File: config.mk
export PLATFORM = asap7
export DESIGN_NAME = tdc_stream_tx_flat
export DESIGN_NICKNAME = d
export VERILOG_FILES = /design/src/rtl/tdc_stream_tx_pkg.sv /design/src/rtl/tdc_stream_tx_if.sv /design/src/rtl/tdc_stream_tx_acq_dbuf.sv /design/src/rtl/tdc_stream_tx.sv /design/src/flat_wrapper.sv
export SDC_FILE = /design/constraint.sdc
export NUM_CORES = 1
export LEC_CHECK = 0
export ABC_AREA = 1
export BUFFER_PORTS_ARGS = -buffer_cell BUFx2_ASAP7_75t_R
export CORE_AREA = 0.5 0.5 17.4 17.6
export CORNER = WC
export CTS_CLUSTER_SIZE = 8
export DETAILED_ROUTE_END_ITERATION = 10
export DIE_AREA = 0 0 17.9 18.1
export SETUP_SLACK_MARGIN = 5.0
export SYNTH_ARGS = -nofsm -noshare
export SYNTH_HDL_FRONTEND = slang
export SYNTH_SLANG_ARGS = --single-unit
File: constraint.sdc
# times in ps, capacitances in fF
create_clock -name clk -period 610 [get_ports clk]
set_clock_uncertainty 5 [all_clocks]
set_input_delay 0 -clock clk [delete_from_list [all_inputs] [get_ports clk]]
set_output_delay 0 -clock clk [all_outputs]
set_load 1 [all_outputs]
File: src/rtl/tdc_stream_tx_pkg.sv
// Shared constants, widths and FSM encoding for the TDC stream transmitter.
// Latency: n/a (declarations only).
// Backpressure: n/a.
package tdc_stream_tx_pkg;

    // Width of a counter that must hold values 0..n-1, never narrower than 1 bit.
    function automatic int cw(input int n);
        return (n > 1) ? $clog2(n) : 1;
    endfunction

    localparam int NP         = 10;
    localparam int PIXEL_NUM  = 3;
    localparam int DATA_NUM   = 2;
    localparam int ACQ_NUM    = 2;
    localparam int PASS_NUM   = 2;
    localparam int GAP_CYCLES = 4;

    localparam int WORDS_PER_ACQ = PIXEL_NUM * DATA_NUM;
    localparam int ACQ_W         = WORDS_PER_ACQ * NP;

    localparam int WC_W   = cw(WORDS_PER_ACQ);
    localparam int AC_W   = cw(ACQ_NUM);
    localparam int GC_W   = cw(GAP_CYCLES);
    localparam int PASS_W = cw(PASS_NUM);

    typedef logic [NP-1:0]    word_t;
    typedef logic [ACQ_W-1:0] snap_t;

    typedef enum logic [1:0] {
        IDLE = 2'd0,
        SEND = 2'd1,
        GAP  = 2'd2
    } state_t;

endpackage

File: src/rtl/tdc_stream_tx_if.sv
// Snapshot-in / word-stream-out bundle of the TDC stream transmitter.
// Latency: n/a (wiring only).
// Backpressure: acqReady on the snapshot side; the word stream has none.
interface tdc_stream_tx_if;
    import tdc_stream_tx_pkg::*;

    logic              acqValid;
    logic              acqReady;
    snap_t             acqData;
    logic              wrEn;
    word_t             data;
    logic [PASS_W-1:0] passIdx;
    logic              passDone;
    logic              frameDone;
    logic              overflow;
    logic              busy;

    // Capture side / environment
    modport master (
        output acqValid, acqData,
        input  acqReady, wrEn, data, passIdx, passDone, frameDone, overflow, busy
    );

    // Transmitter
    modport slave (
        input  acqValid, acqData,
        output acqReady, wrEn, data, passIdx, passDone, frameDone, overflow, busy
    );

endinterface

File: src/rtl/tdc_stream_tx_acq_dbuf.sv
// Shadow/active snapshot double buffer with a word-select read port on the active copy.
// Latency: accept and transfer each take effect on the edge where they are asserted.
// Backpressure: full blocks new accepts; a request while full is ignored here (the caller flags the drop).
module acq_dbuf
    import tdc_stream_tx_pkg::*;
(
    input  logic            clk,
    input  logic            res,
    input  logic            in_vld,
    input  snap_t           in_dat,
    input  logic            xfer,
    input  logic [WC_W-1:0] sel,
    output logic            full,
    output word_t           word_dat
);

    snap_t shadow;
    snap_t active;

    // Shadow slot: filled on accept, released when the FSM takes it; the two never coincide
    // because a transfer needs full=1 while an accept needs full=0.
    always_ff @(posedge clk or posedge res) begin
        if (res) begin
            shadow <= '0;
            full   <= 1'b0;
        end else if (in_vld && !full) begin
            shadow <= in_dat;
            full   <= 1'b1;
        end else if (xfer) begin
            full   <= 1'b0;
        end
    end

    // Active slot: reloaded from the shadow on every transfer.
    always_ff @(posedge clk or posedge res) begin
        if (res) begin
            active <= '0;
        end else if (xfer) begin
            active <= shadow;
        end
    end

    // Pick word (p,d) of the active snapshot; sel walks pixel-major, then data index.
    always_comb begin
        word_dat = '0;
        for (int i = 0; i < WORDS_PER_ACQ; i++) begin
            if (sel == i[WC_W-1:0]) begin
                word_dat = active[i*NP +: NP];
            end
        end
    end

endmodule

File: src/rtl/tdc_stream_tx.sv
// Serializes TDC snapshots into a one-word-per-cycle stream, ACQ_NUM acqs per pass, gap after each pass.
// Latency: accept at edge t (idle, shadow empty) -> first wrEn cycle after edge t+2; 1 word/clk in SEND.
// Backpressure: acqReady = shadow empty; snapshots offered while not ready are dropped and flagged sticky.
module tdc_stream_tx
    import tdc_stream_tx_pkg::*;
(
    input  logic           clk,
    input  logic           res,
    tdc_stream_tx_if.slave s
);

    state_t            state;
    state_t            state_nxt;
    logic [WC_W-1:0]   word_cnt;
    logic [AC_W-1:0]   acq_cnt;
    logic [GC_W-1:0]   gap_cnt;
    logic [PASS_W-1:0] pass_idx;
    logic              full;
    logic              xfer;
    logic              last_word;
    logic              last_acq;
    logic              gap_end;
    word_t             word_dat;
    word_t             data_q;
    logic              wr_en_q;
    logic              pass_done_q;
    logic              frame_done_q;
    logic              overflow_q;

    acq_dbuf u_dbuf (
        .clk      (clk),
        .res      (res),
        .in_vld   (s.acqValid),
        .in_dat   (s.acqData),
        .xfer     (xfer),
        .sel      (word_cnt),
        .full     (full),
        .word_dat (word_dat)
    );

    // FSM state register.
    always_ff @(posedge clk or posedge res) begin
        if (res) begin
            state <= IDLE;
        end else begin
            state <= state_nxt;
        end
    end

    // Next state and shadow->active transfer; back-to-back acquisitions chain without a bubble.
    always_comb begin
        state_nxt = state;
        xfer      = 1'b0;
        last_word = (word_cnt == WC_W'(WORDS_PER_ACQ - 1));
        last_acq  = (acq_cnt == AC_W'(ACQ_NUM - 1));
        gap_end   = (gap_cnt == GC_W'(GAP_CYCLES - 1));
        case (state)
            IDLE: begin
                if (full) begin
                    xfer      = 1'b1;
                    state_nxt = SEND;
                end
            end
            SEND: begin
                if (last_word) begin
                    if (last_acq) begin
                        state_nxt = GAP;
                    end else if (full) begin
                        xfer = 1'b1;
                    end else begin
                        state_nxt = IDLE;
                    end
                end
            end
            GAP: begin
                if (gap_end) begin
                    state_nxt = IDLE;
                end
            end
            default: state_nxt = IDLE;
        endcase
    end

    // Word, acquisition, gap and pass counters.
    always_ff @(posedge clk or posedge res) begin
        if (res) begin
            word_cnt <= '0;
            acq_cnt  <= '0;
            gap_cnt  <= '0;
            pass_idx <= '0;
        end else begin
            if (xfer || (state == SEND && last_word)) begin
                word_cnt <= '0;
            end else if (state == SEND) begin
                word_cnt <= word_cnt + WC_W'(1);
            end

            if (state == SEND && last_word && !last_acq) begin
                acq_cnt <= acq_cnt + AC_W'(1);
            end else if (state == GAP && gap_end) begin
                acq_cnt <= '0;
            end

            if (state == GAP) begin
                gap_cnt <= gap_end ? '0 : gap_cnt + GC_W'(1);
            end

            if (state == GAP && gap_end) begin
                pass_idx <= (pass_idx == PASS_W'(PASS_NUM - 1)) ? '0 : pass_idx + PASS_W'(1);
            end
        end
    end

    // Registered stream outputs; data holds its last value while wrEn is low.
    always_ff @(posedge clk or posedge res) begin
        if (res) begin
            wr_en_q      <= 1'b0;
            data_q       <= '0;
            pass_done_q  <= 1'b0;
            frame_done_q <= 1'b0;
        end else begin
            wr_en_q      <= (state == SEND);
            if (state == SEND) begin
                data_q <= word_dat;
            end
            pass_done_q  <= (state == GAP) && (gap_cnt == '0);
            frame_done_q <= (state == GAP) && (gap_cnt == '0) &&
                            (pass_idx == PASS_W'(PASS_NUM - 1));
        end
    end

    // Sticky drop flag: a snapshot offered while the shadow is occupied is lost.
    always_ff @(posedge clk or posedge res) begin
        if (res) begin
            overflow_q <= 1'b0;
        end else if (s.acqValid && full) begin
            overflow_q <= 1'b1;
        end
    end

    assign s.acqReady  = ~full;
    assign s.wrEn      = wr_en_q;
    assign s.data      = data_q;
    assign s.passIdx   = pass_idx;
    assign s.passDone  = pass_done_q;
    assign s.frameDone = frame_done_q;
    assign s.overflow  = overflow_q;
    assign s.busy      = (state != IDLE) || full;

endmodule

File: src/flat_wrapper.sv
// flat-port wrapper written by rule: the top's interface ports become plain ports
module tdc_stream_tx_flat import tdc_stream_tx_pkg::*;
  (clk, res, s_acqValid, s_acqData, s_acqReady, s_wrEn, s_data, s_passIdx, s_passDone, s_frameDone, s_overflow, s_busy);
  tdc_stream_tx_if s_i ();
  input  logic clk;
  input  logic res;
  input wire logic [$bits(s_i.acqValid)-1:0] s_acqValid;
  input wire logic [$bits(s_i.acqData)-1:0] s_acqData;
  output wire logic [$bits(s_i.acqReady)-1:0] s_acqReady;
  output wire logic [$bits(s_i.wrEn)-1:0] s_wrEn;
  output wire logic [$bits(s_i.data)-1:0] s_data;
  output wire logic [$bits(s_i.passIdx)-1:0] s_passIdx;
  output wire logic [$bits(s_i.passDone)-1:0] s_passDone;
  output wire logic [$bits(s_i.frameDone)-1:0] s_frameDone;
  output wire logic [$bits(s_i.overflow)-1:0] s_overflow;
  output wire logic [$bits(s_i.busy)-1:0] s_busy;
  assign s_i.acqValid = s_acqValid;
  assign s_i.acqData = s_acqData;
  assign s_acqReady = s_i.acqReady;
  assign s_wrEn = s_i.wrEn;
  assign s_data = s_i.data;
  assign s_passIdx = s_i.passIdx;
  assign s_passDone = s_i.passDone;
  assign s_frameDone = s_i.frameDone;
  assign s_overflow = s_i.overflow;
  assign s_busy = s_i.busy;
  tdc_stream_tx u_core (.clk(clk), .res(res), .s(s_i));
endmodule
File: asap7_excerpts/config.mk
# Excerpt of asap7/config.mk
# A value set with ?= is a default, which the design's own settings replace.
export DONT_USE_CELLS          = *x1p*_ASAP7* *xp*_ASAP7*
export DONT_USE_CELLS          += SDF* ICG*
export PLACE_DENSITY ?= 0.60
export MIN_ROUTING_LAYER       ?= M2
export MIN_CLK_ROUTING_LAYER   ?= M4
export MAX_ROUTING_LAYER       ?= M7
File: asap7_excerpts/tech.lef
# Excerpt of asap7/lef/asap7_tech_1x_201209.lef
LAYER M2
  TYPE ROUTING ;
  DIRECTION HORIZONTAL ;
  WIDTH 0.018 ;
  PITCH 0.045 0.036 ;
END M2
LAYER M3
  TYPE ROUTING ;
  DIRECTION VERTICAL ;
  PITCH 0.036 ;
  WIDTH 0.018 ;
END M3
LAYER M4
  TYPE ROUTING ;
  DIRECTION HORIZONTAL ;
  PITCH 0.048 ;
  WIDTH 0.024 ;
END M4
LAYER M5
  TYPE ROUTING ;
  DIRECTION VERTICAL ;
  PITCH 0.048 ;
  WIDTH 0.024 ;
END M5
LAYER M6
  TYPE ROUTING ;
  DIRECTION HORIZONTAL ;
  PITCH 0.064 ;
  WIDTH 0.032 ;
END M6
LAYER M7
  TYPE ROUTING ;
  DIRECTION VERTICAL ;
  PITCH 0.064 ;
  WIDTH 0.032 ;
  TYPE ROUTING ;
  DIRECTION VERTICAL ;
END M7
# Excerpt of asap7/lef/asap7sc7p5t_28_R_1x_220121a.lef
SITE asap7sc7p5t
  CLASS CORE ;
  SIZE 0.054 BY 0.270 ;
END asap7sc7p5t
File: asap7_excerpts/setRC.tcl
# Excerpt of asap7/setRC.tcl
# kohm/um and fF/um, for estimates until the routed wires are extracted.
set_layer_rc -layer M2 -resistance 4.62311E-02 -capacitance 1.84542E-01
set_layer_rc -layer M3 -resistance 3.63251E-02 -capacitance 1.53955E-01
set_layer_rc -layer M4 -resistance 2.03083E-02 -capacitance 1.89434E-01
set_layer_rc -layer M5 -resistance 1.93005E-02 -capacitance 1.71593E-01
set_layer_rc -layer M6 -resistance 1.18619E-02 -capacitance 1.76146E-01
set_layer_rc -layer M7 -resistance 1.25311E-02 -capacitance 1.47030E-01
set_wire_rc -signal -resistance 3.23151E-02 -capacitance 1.73323E-01
set_wire_rc -clock -resistance 5.13971E-02 -capacitance 1.44549E-01
File: asap7_excerpts/cells.lib
/* An excerpt, not the whole library; the values are those that the flow read. Cells: for some kinds
   of gate, the type with the most instances after synthesis of the first run. Some cells of the
   worst setup path after synthesis of the first run are included. Some of that path's arcs have
   their delay table, in full. Further tables are examples, with their first few index points only.
   Units and nominal conditions, the same in each file, are given once. Everything else is left out.
   */
/* asap7/lib/NLDM/asap7sc7p5t_INVBUF_RVT_SS_nldm_220122.lib.gz */
library (asap7sc7p5t_INVBUF_RVT_SS_nldm_211120) {
  delay_model : table_lookup;
  capacitive_load_unit (1,ff);
  leakage_power_unit : "1pW";
  time_unit : "1ps";
  voltage_unit : "1V";
  nom_temperature : 100;
  nom_voltage : 0.63;
  operating_conditions (PVT_0P63V_100C) {
    process : 1;
    temperature : 100;
    voltage : 0.63;
  }
  lu_table_template (delay_template_7x7_x1) {
    variable_1 : input_net_transition;
    variable_2 : total_output_net_capacitance;
  }
  cell (BUFx6f_ASAP7_75t_R) {
    area : 0.1458;
    pin (Y) {
      direction : output;
      function : "A";
      timing () {
        related_pin : "A";
        timing_sense : positive_unate;
        timing_type : combinational;
        cell_rise (delay_template_7x7_x1) {
          index_1 ("5, 10, 20, 40, 80, 160, 320");
          index_2 ("2.88, 5.76, 11.52, 23.04, 46.08, 92.16, 184.32");
          values ( \
            "20.5335, 24.3213, 31.0418, 43.7513, 68.6791, 118.332, 217.476", \
            "22.4354, 26.2877, 32.9521, 45.683, 70.6435, 120.283, 219.439", \
            "26.0903, 29.8465, 36.5101, 49.2132, 74.2049, 123.891, 223.056", \
            "32.6793, 36.4116, 43.1712, 55.8653, 80.8319, 130.511, 229.672", \
            "41.9632, 45.89, 52.7456, 65.4894, 90.5078, 140.126, 239.295", \
            "55.0518, 59.2984, 66.3618, 79.146, 104.113, 153.693, 252.871", \
            "72.2747, 77.3622, 84.9622, 97.9026, 122.668, 172.183, 271.924" \
          );
        }
      }
    }
    pin (A) {
      direction : input;
      capacitance : 1.11924;
    }
  }
  cell (INVx1_ASAP7_75t_R) {
    area : 0.04374;
    leakage_power () {
      value : 707.158;
    }
    pin (Y) {
      direction : output;
      function : "!A";
    }
    pin (A) {
      direction : input;
      capacitance : 0.578766;
    }
  }
}
/* asap7/lib/NLDM/asap7sc7p5t_OA_RVT_SS_nldm_211120.lib.gz */
library (asap7sc7p5t_OA_RVT_SS_nldm_211120) {
  lu_table_template (delay_template_7x7_x1) {
    variable_1 : input_net_transition;
    variable_2 : total_output_net_capacitance;
  }
  cell (OAI21x1_ASAP7_75t_R) {
    area : 0.11664;
    leakage_power () {
      value : 1909.21;
    }
    pin (Y) {
      direction : output;
      function : "(!A1 * !A2) + (!B)";
      timing () {
        related_pin : "A2";
        timing_sense : negative_unate;
        timing_type : combinational;
        cell_fall (delay_template_7x7_x1) {
          index_1 ("5, 10, 20, 40, 80, 160, 320");
          index_2 ("0.72, 1.44, 2.88, 5.76, 11.52, 23.04, 46.08");
          values ( \
            "10.9472, 14.1369, 20.4552, 33.0275, 58.1278, 108.28, 208.552", \
            "12.3579, 15.5577, 21.8697, 34.47, 59.5622, 109.704, 209.95", \
            "14.9205, 18.25, 24.5321, 37.1609, 62.2959, 112.46, 212.663", \
            "18.8855, 22.7291, 29.7873, 42.5537, 67.5374, 117.713, 217.985", \
            "24.6344, 29.6402, 38.1555, 52.697, 78.3975, 128.618, 228.891", \
            "32.2809, 39.1273, 50.472, 68.7485, 98.4103, 150.549, 250.888", \
            "42.4295, 51.7722, 67.3985, 91.4847, 128.525, 189.659, 293.727" \
          );
        }
      }
    }
    pin (A1) {
      direction : input;
      capacitance : 1.02824;
    }
    pin (A2) {
      direction : input;
      capacitance : 0.874367;
    }
    pin (B) {
      direction : input;
      capacitance : 1.16756;
    }
  }
}
/* asap7/lib/NLDM/asap7sc7p5t_SEQ_RVT_SS_nldm_220123.lib */
library (asap7sc7p5t_SEQ_RVT_SS_nldm_220123) {
  power_lut_template (passive_power_template_7x1) {
    variable_1 : input_transition_time;
  }
  cell (DFFASRHQNx1_ASAP7_75t_R) {
    area : 0.37908;
    leakage_power () {
      value : 4004.39;
    }
    pin (QN) {
      direction : output;
      function : "IQN";
    }
    pin (CLK) {
      direction : input;
      capacitance : 0.433982;
      internal_power () {
        when : "(!D * !RESETN * !SETN * !QN)";
        rise_power (passive_power_template_7x1) {
          index_1 ("5, 10, 20");
          values ( \
            "0.212268, 0.210696, 0.208206" \
          );
        }
      }
    }
    pin (D) {
      direction : input;
      capacitance : 0.527811;
    }
    pin (RESETN) {
      direction : input;
      capacitance : 0.704025;
    }
    pin (SETN) {
      direction : input;
      capacitance : 1.02641;
    }
    ff (IQN,IQNN) {
      clear : "!SETN";
      clocked_on : "CLK";
      next_state : "!D";
      preset : "!RESETN";
    }
  }
}
/* asap7/lib/NLDM/asap7sc7p5t_SIMPLE_RVT_SS_nldm_211120.lib.gz */
library (asap7sc7p5t_SIMPLE_RVT_SS_nldm_211120) {
  lu_table_template (delay_template_7x7_x1) {
    variable_1 : input_net_transition;
    variable_2 : total_output_net_capacitance;
  }
  cell (NAND3x2_ASAP7_75t_R) {
    area : 0.2916;
    pin (Y) {
      direction : output;
      function : "(!A) + (!B) + (!C)";
      timing () {
        related_pin : "A";
        timing_sense : negative_unate;
        timing_type : combinational;
        cell_rise (delay_template_7x7_x1) {
          index_1 ("5, 10, 20, 40, 80, 160, 320");
          index_2 ("1.44, 2.88, 5.76, 11.52, 23.04, 46.08, 92.16");
          values ( \
            "14.7658, 19.8207, 29.4168, 48.1363, 85.3119, 159.378, 307.325", \
            "16.3265, 21.3297, 31.0477, 49.9714, 87.1385, 161.23, 309.278", \
            "19.7738, 24.8414, 34.5665, 53.5123, 90.7622, 164.885, 312.935", \
            "25.8889, 31.8932, 41.5357, 60.6683, 97.7947, 171.843, 319.918", \
            "34.4696, 42.4846, 55.3543, 75.2218, 112.222, 186.773, 335.021", \
            "46.7966, 57.3327, 75.1192, 102.187, 142.762, 216.295, 364.994", \
            "64.8891, 79.4314, 103.264, 140.042, 195.833, 277.966, 425.766" \
          );
        }
      }
    }
    pin (A) {
      direction : input;
      capacitance : 2.46724;
    }
    pin (B) {
      direction : input;
      capacitance : 2.40927;
    }
    pin (C) {
      direction : input;
      capacitance : 2.20627;
    }
  }
}
**Cells and area after synthesis of the first run, for the excerpt's cell types**

Instances and area:

| cell | number | total area (um^2) |
|---|---|---|
| INVx1 | 147 | 6.430 |
| DFFASRHQNx1 | 144 | 54.588 |
| OAI21x1 | 74 | 8.631 |
| BUFx6f | 7 | 1.021 |
| NAND3x2 | 1 | 0.292 |
| other types (26) | 398 | 41.086 |
| total | 771 | 112.047 |

**Cell delays on the worst setup path before layout of the first run**

No wires, ideal clock.

- Path type: flip-flop to flip-flop
- Launch clock arrival: 0.0 ps

Arcs:

| cell | pins | edges | input transition (ps) | fanout | load capacitance (fF) | arc delay (ps) | output arrival (ps) |
|---|---|---|---|---|---|---|---|
| DFFASRHQNx1 | CLK -> QN | rise -> rise | 0.0 | 6 | 5.49 | 115.4 | 115.4 |
| INVx2 | A -> Y | rise -> fall | 97.2 | 4 | 5.32 | 44.7 | 160.1 |
| NAND3x2 | A -> Y | fall -> rise | 48.4 | 7 | 7.36 | 49.8 | 209.9 |
| NOR2x2 | B -> Y | rise -> fall | 72.7 | 2 | 1.46 | 26.8 | 236.8 |
| AOI21x1 | A2 -> Y | fall -> rise | 26.1 | 7 | 7.59 | 64.1 | 300.8 |
| BUFx6f | A -> Y | rise -> rise | 123.4 | 10 | 8.74 | 56.8 | 357.6 |
| OAI21x1 | A2 -> Y | rise -> fall | 30.3 | 1 | 1.73 | 21.9 | 379.5 |
| NAND2x2 | A -> Y | fall -> rise | 30.1 | 1 | 0.53 | 20.3 | 399.8 |

- Arrival: 399.8 ps
- Data required time: 569.2 ps
- Slack: 169.4 ps

==> results of run 1 <==
## synth_stat cells, drive strengths merged
master	n	area share (%)
NAND2	134	14
NAND3	15	2.3
DFFASRHQN	144	49
AOI21	13	1.4
AOI221	3	0.55
OR3	2	0.16
AND2	7	0.55
NOR3	5	0.83
BUF	43	3.4
TIEHI	1	0.039
XNOR2	1	0.14
AND3	66	5.2
OAI21	74	7.7
AOI22	6	0.78
OAI22	2	0.26
AO31	1	0.21
INV	152	6.1
NOR2	28	2.3
AO21	72	5.6
AOI211	1	0.16
XOR2	1	0.14
## kinds of logic (layout without fill, tap and decap cells)
kind of cell | count (synthesis) | after routing | share of synthesized area [%]
other | 1 | 144 | 0.0390
xor gates and xnor gates | 2 | 2 | 0.286
buffers and inverters | 195 | 520 | 9.50
AOI/OAI and AO/OA | 172 | 172 | 16.6
DFF | 144 | 144 | 48.7
and+or+nand+nor | 257 | 257 | 24.8
## worst min-delay path: stages
cell,delay (ps)
BUFx2,23
BUFx2,27
BUFx2,27
BUFx2,33
INVx6,16
BUFx3,64
## power groups by stage
stage | Sequential, W | Combinational (W) | Clock (W)
detailed placement | 0.000409 | 0.000558 | 0
finish | 0.000405 | 0.000634 | 0.000194
global placement | 0.000408 | 0.000555 | 0
global route | 0.000410 | 0.000670 | 0.000203
CTS | 0.000405 | 0.000629 | 0.000196
floorplan | 0.000401 | 0.000511 | 0
## stage by stage
stage                     hold slack [ps]  util, %  instances  setup slack [ps]
after floorplan                      22.1        -        914               169
after global routing                 11.6     51.6       1365              82.8
after global placement               48.8     43.7       1089               117
after CTS                           -82.2     51.1       1348               103
after detailed placement             49.2     43.7       1089               108
final                                14.5     51.6       1365               103
## cells in the final DEF, fill, tap and decap left out, drive strengths merged
cell / instances
AND2: 7
AND3: 66
AO21: 72
AO31: 1
AOI21: 13
AOI211: 1
AOI22: 6
AOI221: 3
BUF: 356
DFFASRHQN: 144
INV: 164
NAND2: 134
NAND3: 15
NOR2: 28
NOR3: 5
OAI21: 74
OAI22: 2
OR3: 2
TIEHI: 144
XNOR2: 1
XOR2: 1
## per-layer routing
| layer | GRT usage (%) | wire length, µm | share of wire [%] |
|---|---|---|---|
| M7 | 0 | 0 | 0 |
| M6 | 0 | 0 | 0 |
| M5 | 1.91 | 46 | 2.1 |
| M4 | 1.91 | 124 | 5.6 |
| M3 | 18.1 | 1140 | 51 |
| M2 | 21.0 | 918 | 41 |
## worst min path at each step
stage	from	end	slack, ps
2_1_floorplan	s_acqData[0]	u_core.u_dbuf.shadow[0]	22
5_1_grt	res	u_core.u_dbuf.shadow[4]	12
4_1_cts	s_acqData[1]	u_core.u_dbuf.shadow[1]	-82
3_3_place_gp	s_acqData[40]	u_core.u_dbuf.shadow[40]	49
3_5_place_dp	s_acqData[44]	u_core.u_dbuf.shadow[44]	49
6_report	res	u_core.u_dbuf.shadow[1]	15
## registers in the layout, summed over array words and instances, names as in the netlist
signal / count
u_core.gap_cnt: 2
u_core.s.data: 10
u_core.u_dbuf.shadow: 60
u_core.s.passDone: 1
u_core.state: 2
u_core.s.passIdx: 1
u_core.u_dbuf.full: 1
u_core.s.wrEn: 1
u_core.word_cnt: 3
u_core.s.frameDone: 1
u_core.acq_cnt: 1
u_core.s.overflow: 1
u_core.u_dbuf.active: 60
## area by class of cell
cell class	instances	area, µm²	area share (%)
clock buffer	19	3.62	2.45
sequential	144	54.6	36.9
multi-input combinational	431	46.8	31.6
clock inverter	12	1.06	0.720
inverter	152	6.87	4.64
tap	126	3.67	2.49
tie	144	6.30	4.26
timing repair buffer	337	25.0	16.9
## what timing repair did
action,CTS,global route
setup buffers,0,0
hold buffers,228,17
hold endpoints to repair,153,95
gates resized for setup,0,0
==> metrics.txt, run 1 <==
status=completed; fmax=1970 MHz; DR pass1 iterations=4; clock sink count=144; RR Endpoint=u_core.u_dbuf.active[37]; final setup vio count=0; Reg power frac=32.8%; core area=287 µm²; # IOs=80; Critical Path End=u_core.u_dbuf.active[37]; WL final=2.23 mm; Largest delay share family, worst path=buffers and inverters; ant diodes=0; global-route wire length before repair=3.61 mm; clock-pin slew on the worst setup and hold paths=23 ps; CTS tree=built; Worst path depth=7; worst setup path start=u_core.word_cnt[0]; # rows=63; Arr. time, crit path=592 ps; die height=18.1 µm; Reg2Reg Depth=7; root buffer cell=BUFx4; slowest CP cell=DFFASRHQNx1; total net switching power=0.000510 W; Port-buffer cells=79; period utilization=83.2%; Power, Total=0.00123 W; largest net degree at the start of global routing=94; average size of a mapped cell=0.145 µm²; drc violations=0; worst skew pair latency=127 ps; gp weighted congestion=0.545; Clock Path Buffers=2; Crit path largest cell delay=132 ps; layout filler cell count=1523; switch share=41.4%; Crit path buffers/inverters=2; critical path, cell by cell=INVx3 -> NAND3x2 -> NOR2x2 -> AOI21x1 -> BUFx3 -> OAI21x1 -> NAND2x2; Hold/Removal Path Class=in2async; drt initial violations=120; All-Layer GR Usage=8.77%; Area growth syn-to-layout=31.9%; setup TNS=0 ps; sequential share of the synthesized area=48.7%; P_int=0.000721 W; critical path class=reg2reg; H-tree levels=4; type of origin of the critical path=flip-flop; max-slew violations=0; internal reg-to-reg setup slack=103 ps; Combinational Power Share=51.4%; cell area after layout=148 µm²; Post-layout nets=1290; CP endpoint kind=flip-flop; P_leak=1370 nW; wire per inst=1.64 µm; proportion of layout cells with a drive suffix above 1=36.2%; flops & latches, synth=144; dpl hpwl=1.44 mm; vias per cell=5.85; Vias=7980; Max Cap Viol=0; Yosys cell types=31; placed cell areas=125 µm²; DRT antenna net count=0; Final Hold Viols=0; CP max FO=32; min cycle time layout=507 ps; die area=324 µm²; synthesized area=112 µm²; vias in the first global route=7417; Die W=17.9 µm; Congestion Overflow GR=0; Worst VDD drop=3.36 mV; Max transition margin=22.6%; reg2reg start=u_core.word_cnt[0]; Initial Util=39.1%; pwr dens=8340 nW/µm²; Num CTS Buffers=17; Clock Power Share=15.8%; RSZ-0062 raised after global routing=no; worst-margin pin slew=248 ps; Gate Count Post-Synth=771; critical path required time=694 ps; Yosys Warn Count=1
(Power assumes the default switching activity.)
==> inputs of run 2 (changes only) <==
==> constraint.sdc (replaced) <==
# times in ps, capacitances in fF
create_clock -name clk -period 420 [get_ports clk]
set_clock_uncertainty 5 [all_clocks]
set_input_delay 0 -clock clk [delete_from_list [all_inputs] [get_ports clk]]
set_output_delay 0 -clock clk [all_outputs]
set_load 1 [all_outputs]
==> metrics.txt, run 2 (same netlist as run 1, synthesis figures left out) <==
clock sink count=144; WL final=2.31 mm; drc violations=0; Die W=17.9 µm; hold slack=15.5 ps; reg2reg start=u_core.word_cnt[0]; largest net degree at the start of global routing=70; Worst Hold Endpoint=u_core.s.overflow; Num CTS Buffers=17; layout filler cell count=1528; Area growth syn-to-layout=35.7%; dpl hpwl=1.53 mm; DR pass1 iterations=2; Final Hold Viols=0; total net switching power=0.000758 W; proportion of layout cells with a drive suffix above 1=37.9%; Congestion Overflow GR=0; Clock Path Buffers=2; post-layout util=53.0%; Worst VDD drop=5.13 mV; # rows=63; clock-pin slew on the worst setup and hold paths=24 ps; area of the multi-input gates=46.8 µm²; Initial Util=39.1%; core area=287 µm²; pwr dens=12300 nW/µm²; vias per cell=5.88; Register Area=54.6 µm²; RSZ-0062 raised after global routing=no; Arr. time, crit path=493 ps; CTS tree=built; status=completed; # IOs=80; critical path class=reg2reg; internal reg-to-reg setup slack=14 ps; P_leak=1460 nW; die area=324 µm²; Port-buffer cells=79; Max transition margin=31.1%; Hold Crit Start=s_acqValid; DRT antenna net count=0; type of origin of the critical path=flip-flop; wire per inst=1.66 µm; gp weighted congestion=0.531; min cycle time layout=406 ps; critical path required time=507 ps; Crit path largest cell delay=109 ps; worst skew pair latency=127 ps; pre-CTS setup slack=4.42 ps; Hold Crit Depth=4; drt initial violations=180; die height=18.1 µm; Clock Power Share=16.2%; root buffer cell=BUFx4; Vias=8221; CP endpoint kind=flip-flop; Reg power frac=30.8%; commonest non-fill, non-tap cell in the layout=BUFx2; Max Cap Viol=0; P_int=0.00111 W; critical path, cell by cell=BUFx2 -> NOR3x2 -> NAND3x1 -> AOI21x1 -> BUFx6f -> BUFx10 -> NAND2x1 -> NAND2x2; Worst Slack Setup Final=14.0 ps; Hold/Removal Path Class=in2reg; All-Layer GR Usage=8.98%; global-route wire length before repair=3.68 mm; switch share=40.4%; ant diodes=0; slowest CP cell=DFFASRHQNx1; most frequent cells in the layout=BUFx2, INVx1, DFFASRHQNx1, TIEHIx1, OAI21x1; max-slew violations=0; final setup vio count=0; period utilization=96.7%; Combinational Power Share=53.0%; RR Endpoint=u_core.u_dbuf.active[25]; worst-margin pin slew=220 ps; vias in the first global route=7553; H-tree levels=4; Reg2Reg Depth=8; CP max FO=14; fmax=2460 MHz; Post-layout nets=1321
run 2: changes by cell type in the layout (fill, tap and decap cells not counted), sizes merged:
| cell | delta |
|---|---|
| BUF | +34 |
| INV | -2 |
run 2: critical path: cells and delay by family (launching register included):
family,cells,cell delay (ps)
buffers and inverters,3,126
flip-flops,1,109
AO/OA/AOI/OAI,1,24
AND/OR/NAND/NOR,4,97
run 2: worst max path at each step:
stage	from	endpoint	slack, ps	cells after the start
6_report	u_core.word_cnt[0]	u_core.u_dbuf.active[25]	14	8
5_1_grt	u_core.word_cnt[0]	u_core.u_dbuf.active[25]	2	8
4_1_cts	u_core.u_dbuf.full	s_busy	4	4
3_5_place_dp	u_core.word_cnt[1]	u_core.u_dbuf.active[0]	4	7
3_3_place_gp	u_core.word_cnt[0]	u_core.u_dbuf.active[0]	12	7
2_1_floorplan	u_core.word_cnt[2]	u_core.u_dbuf.active[42]	-21	7
run 2: cell type report:
class / count / share of cell area (%)
Clock buffer: 22 / 2.78
Clock inverter: 10 / 0.595
Inverter: 152 / 4.52
Multi-Input combinational cell: 431 / 30.8
Sequential cell: 144 / 35.9
Tap cell: 126 / 2.42
Tie cell: 144 / 4.14
Timing Repair Buffer: 368 / 18.8
run 2: routing by layer:
layer  vias to the layer above  routed length (µm)  GRT usage (%)
M7                           -                   0              0
M6                           0                   0              0
M5                           0                  53           2.27
M4                          63                 149           2.23
M3                         361                1200           18.5
M2                        4565                 908           21.0
M1                        3232                   -              -
run 2: timing repair:
| item | in CTS | in global routing |
|---|---|---|
| endpoints found under the hold margin | 131 | 5 |
| setup endpoints to repair | 14 | 72 |
| setup buffers | 0 | 2 |
| hold buffers | 233 | 13 |
| gates cloned | 0 | 2 |
| pin swaps | 0 | 1 |
run 2: per-stage QoR:
stage	total power, W	cell area [µm²]	TNS, ps	instances
after global routing	0.00195	152	0	1397
final	0.00187	152	0	1397
after detailed placement	0.00144	128	0	1115
after floorplan	0.00132	118	-1217	914
after CTS	0.00185	150	0	1380
after global placement	0.00143	128	0	1115
run 2: power by group through the flow:
stage | Sequential, W | Combinational, W | Clock, W
2_1_floorplan | 0.000582 | 0.000741 | 0
3_3_place_gp | 0.000585 | 0.000850 | 0
3_5_place_dp | 0.000587 | 0.000855 | 0
4_1_cts | 0.000580 | 0.000964 | 0.000307
5_1_grt | 0.000585 | 0.00105 | 0.000318
6_report | 0.000578 | 0.000992 | 0.000303
==> inputs of run 3 (changes only) <==
--- a/config.mk
+++ b/config.mk
@@ -7,11 +7,11 @@
 export LEC_CHECK = 0
 export ABC_AREA = 1
 export BUFFER_PORTS_ARGS = -buffer_cell BUFx2_ASAP7_75t_R
-export CORE_AREA = 0.5 0.5 17.4 17.6
+export CORE_AREA = 0.5 0.5 20 20.2
 export CORNER = WC
 export CTS_CLUSTER_SIZE = 8
 export DETAILED_ROUTE_END_ITERATION = 10
-export DIE_AREA = 0 0 17.9 18.1
+export DIE_AREA = 0 0 20.5 20.7
 export SETUP_SLACK_MARGIN = 5.0
 export SYNTH_ARGS = -nofsm -noshare
 export SYNTH_HDL_FRONTEND = slang
==> metrics.txt, run 3 (same netlist as run 1, synthesis figures left out) <==
Worst VDD drop=3.76 mV; Max transition margin=44.3%; CP endpoint kind=flip-flop; global-route wire length before repair=3.90 mm; final cell count without fillers=1416; drt initial violations=129; DR pass1 iterations=4; worst setup path start=u_core.word_cnt[1]; Hold/Removal Path Class=in2reg; Worst path depth=6; WL M2=948 µm; commonest non-fill, non-tap cell in the layout=BUFx2; Hold Crit Depth=6; type of origin of the critical path=flip-flop; All-Layer GR Usage=7.31%; Arr. time, crit path=497 ps; hold slack=4.50 ps; fmax=2450 MHz; M4 wire length=156 µm; placed cell areas=129 µm²; pwr dens=11900 nW/µm²; largest net degree at the start of global routing=63; Crit path buffers/inverters=1; Reg2Reg Depth=6; gp weighted congestion=0.588; Critical Path End=u_core.u_dbuf.active[57]; worst skew pair latency=129 ps; layout filler cell count=1911; # IOs=80; critical path class=reg2reg; period utilization=97.2%; Congestion Overflow GR=0; slowest CP cell=DFFASRHQNx1; drc violations=0; die area=424 µm²; reg2reg start=u_core.word_cnt[1]; max-slew violations=0; dpl hpwl=1.68 mm; ant diodes=0; final setup vio count=0; Max Used Layer=M5; critical path required time=509 ps; RSZ-0062 raised after global routing=yes; critical path, cell by cell=NAND3x2 -> NOR2x2 -> AOI21x1 -> BUFx10 -> OAI21x1 -> NAND2x2; Num CTS Buffers=17; Crit path largest cell delay=130 ps; Power, Total=0.00181 W; cell area after layout=152 µm²; internal reg-to-reg setup slack=12 ps; core area=378 µm²; root buffer cell=BUFx4; # rows=72; Initial Util=29.6%; DRT antenna net count=0; Post-layout nets=1322; Final Hold Viols=0; H-tree levels=4; P_leak=1440 nW; vias in the first global route=7939; clock sink count=144; WL final=2.42 mm; vias per cell=5.80; clock-pin slew on the worst setup and hold paths=24 ps; Largest delay share family, worst path=flip-flops; Clock Path Buffers=2; post-layout util=40.3%; Die W=20.5 µm; DP Cell Count=1133; Port-buffer cells=79; CTS tree=built; Vias=8213; Detail Route M3 WL=1.25 mm; min cycle time layout=408 ps; die height=20.7 µm; most frequent cells in the layout=BUFx2, INVx1, DFFASRHQNx1, TIEHIx1, OAI21x1; RR Endpoint=u_core.u_dbuf.active[57]; status=completed; worst-margin pin slew=178 ps; Area growth syn-to-layout=36.0%; CP max FO=24; wire per inst=1.71 µm; Max Cap Viol=0; proportion of layout cells with a drive suffix above 1=38.0%
-- run 3: changes by cell type in the layout (fill, tap and decap cells not counted), sizes merged --
cell	delta
BUF	-2
CKINVDC	+1
INV	+2
-- run 3: tightest hold or removal path: stages --
cell and delay [ps]:
BUFx2 23, BUFx2 33, AND2x2 32, INVx2 14, BUFx6f 36, OAI21x1 16
-- run 3: worst min-delay path by stage --
stage	from	endpoint	slack (ps)
after detailed placement	s_acqData[8]	u_core.u_dbuf.shadow[8]	49
after floorplan	s_acqData[0]	u_core.u_dbuf.shadow[0]	22
after global routing	s_acqValid	u_core.u_dbuf.full	2
after CTS	s_acqData[48]	u_core.u_dbuf.shadow[48]	-9
final	s_acqValid	u_core.u_dbuf.full	4
after global placement	s_acqData[8]	u_core.u_dbuf.shadow[8]	49
-- run 3: cell type report --
cell class	count	area, µm²	share of cell area [%]
Sequential cell	144	54.6	35.8
Multi-Input combinational cell	431	46.8	30.7
Timing Repair Buffer	369	28.4	18.7
Inverter	152	6.87	4.51
Tie cell	144	6.30	4.13
Tap cell	144	4.20	2.76
Clock buffer	19	3.65	2.39
Clock inverter	13	1.49	0.976
-- run 3: what timing repair did --
item,4_1_cts,5_1_grt
setup endpoints to repair,14,76
setup buffers,0,5
hold buffers,234,12
gates cloned,0,0
hold endpoints to repair,124,12
-- run 3: metrics by stage --
step	setup TNS (ps)	setup slack, ps
floorplan	-1217	-20.6
global placement	0	5.24
detailed placement	0	2.17
CTS	0	5.18
global route	0	0.970
finish	0	11.9
-- run 3: where the power goes --
group	leakage [nW]	internal, W	switching, W	total [W]
sequential	328	0.000520	0.0000595	0.000580
clock	96.4	0.000156	0.000138	0.000294
combinational	1010	0.000382	0.000556	0.000939
-- run 3: layer usage --
layer  vias up  track usage, %
M1        3234               -
M2        4568            16.7
M3         333            15.0
M4          78            1.93
M5           0            2.06
M6           0               0
M7           -               0
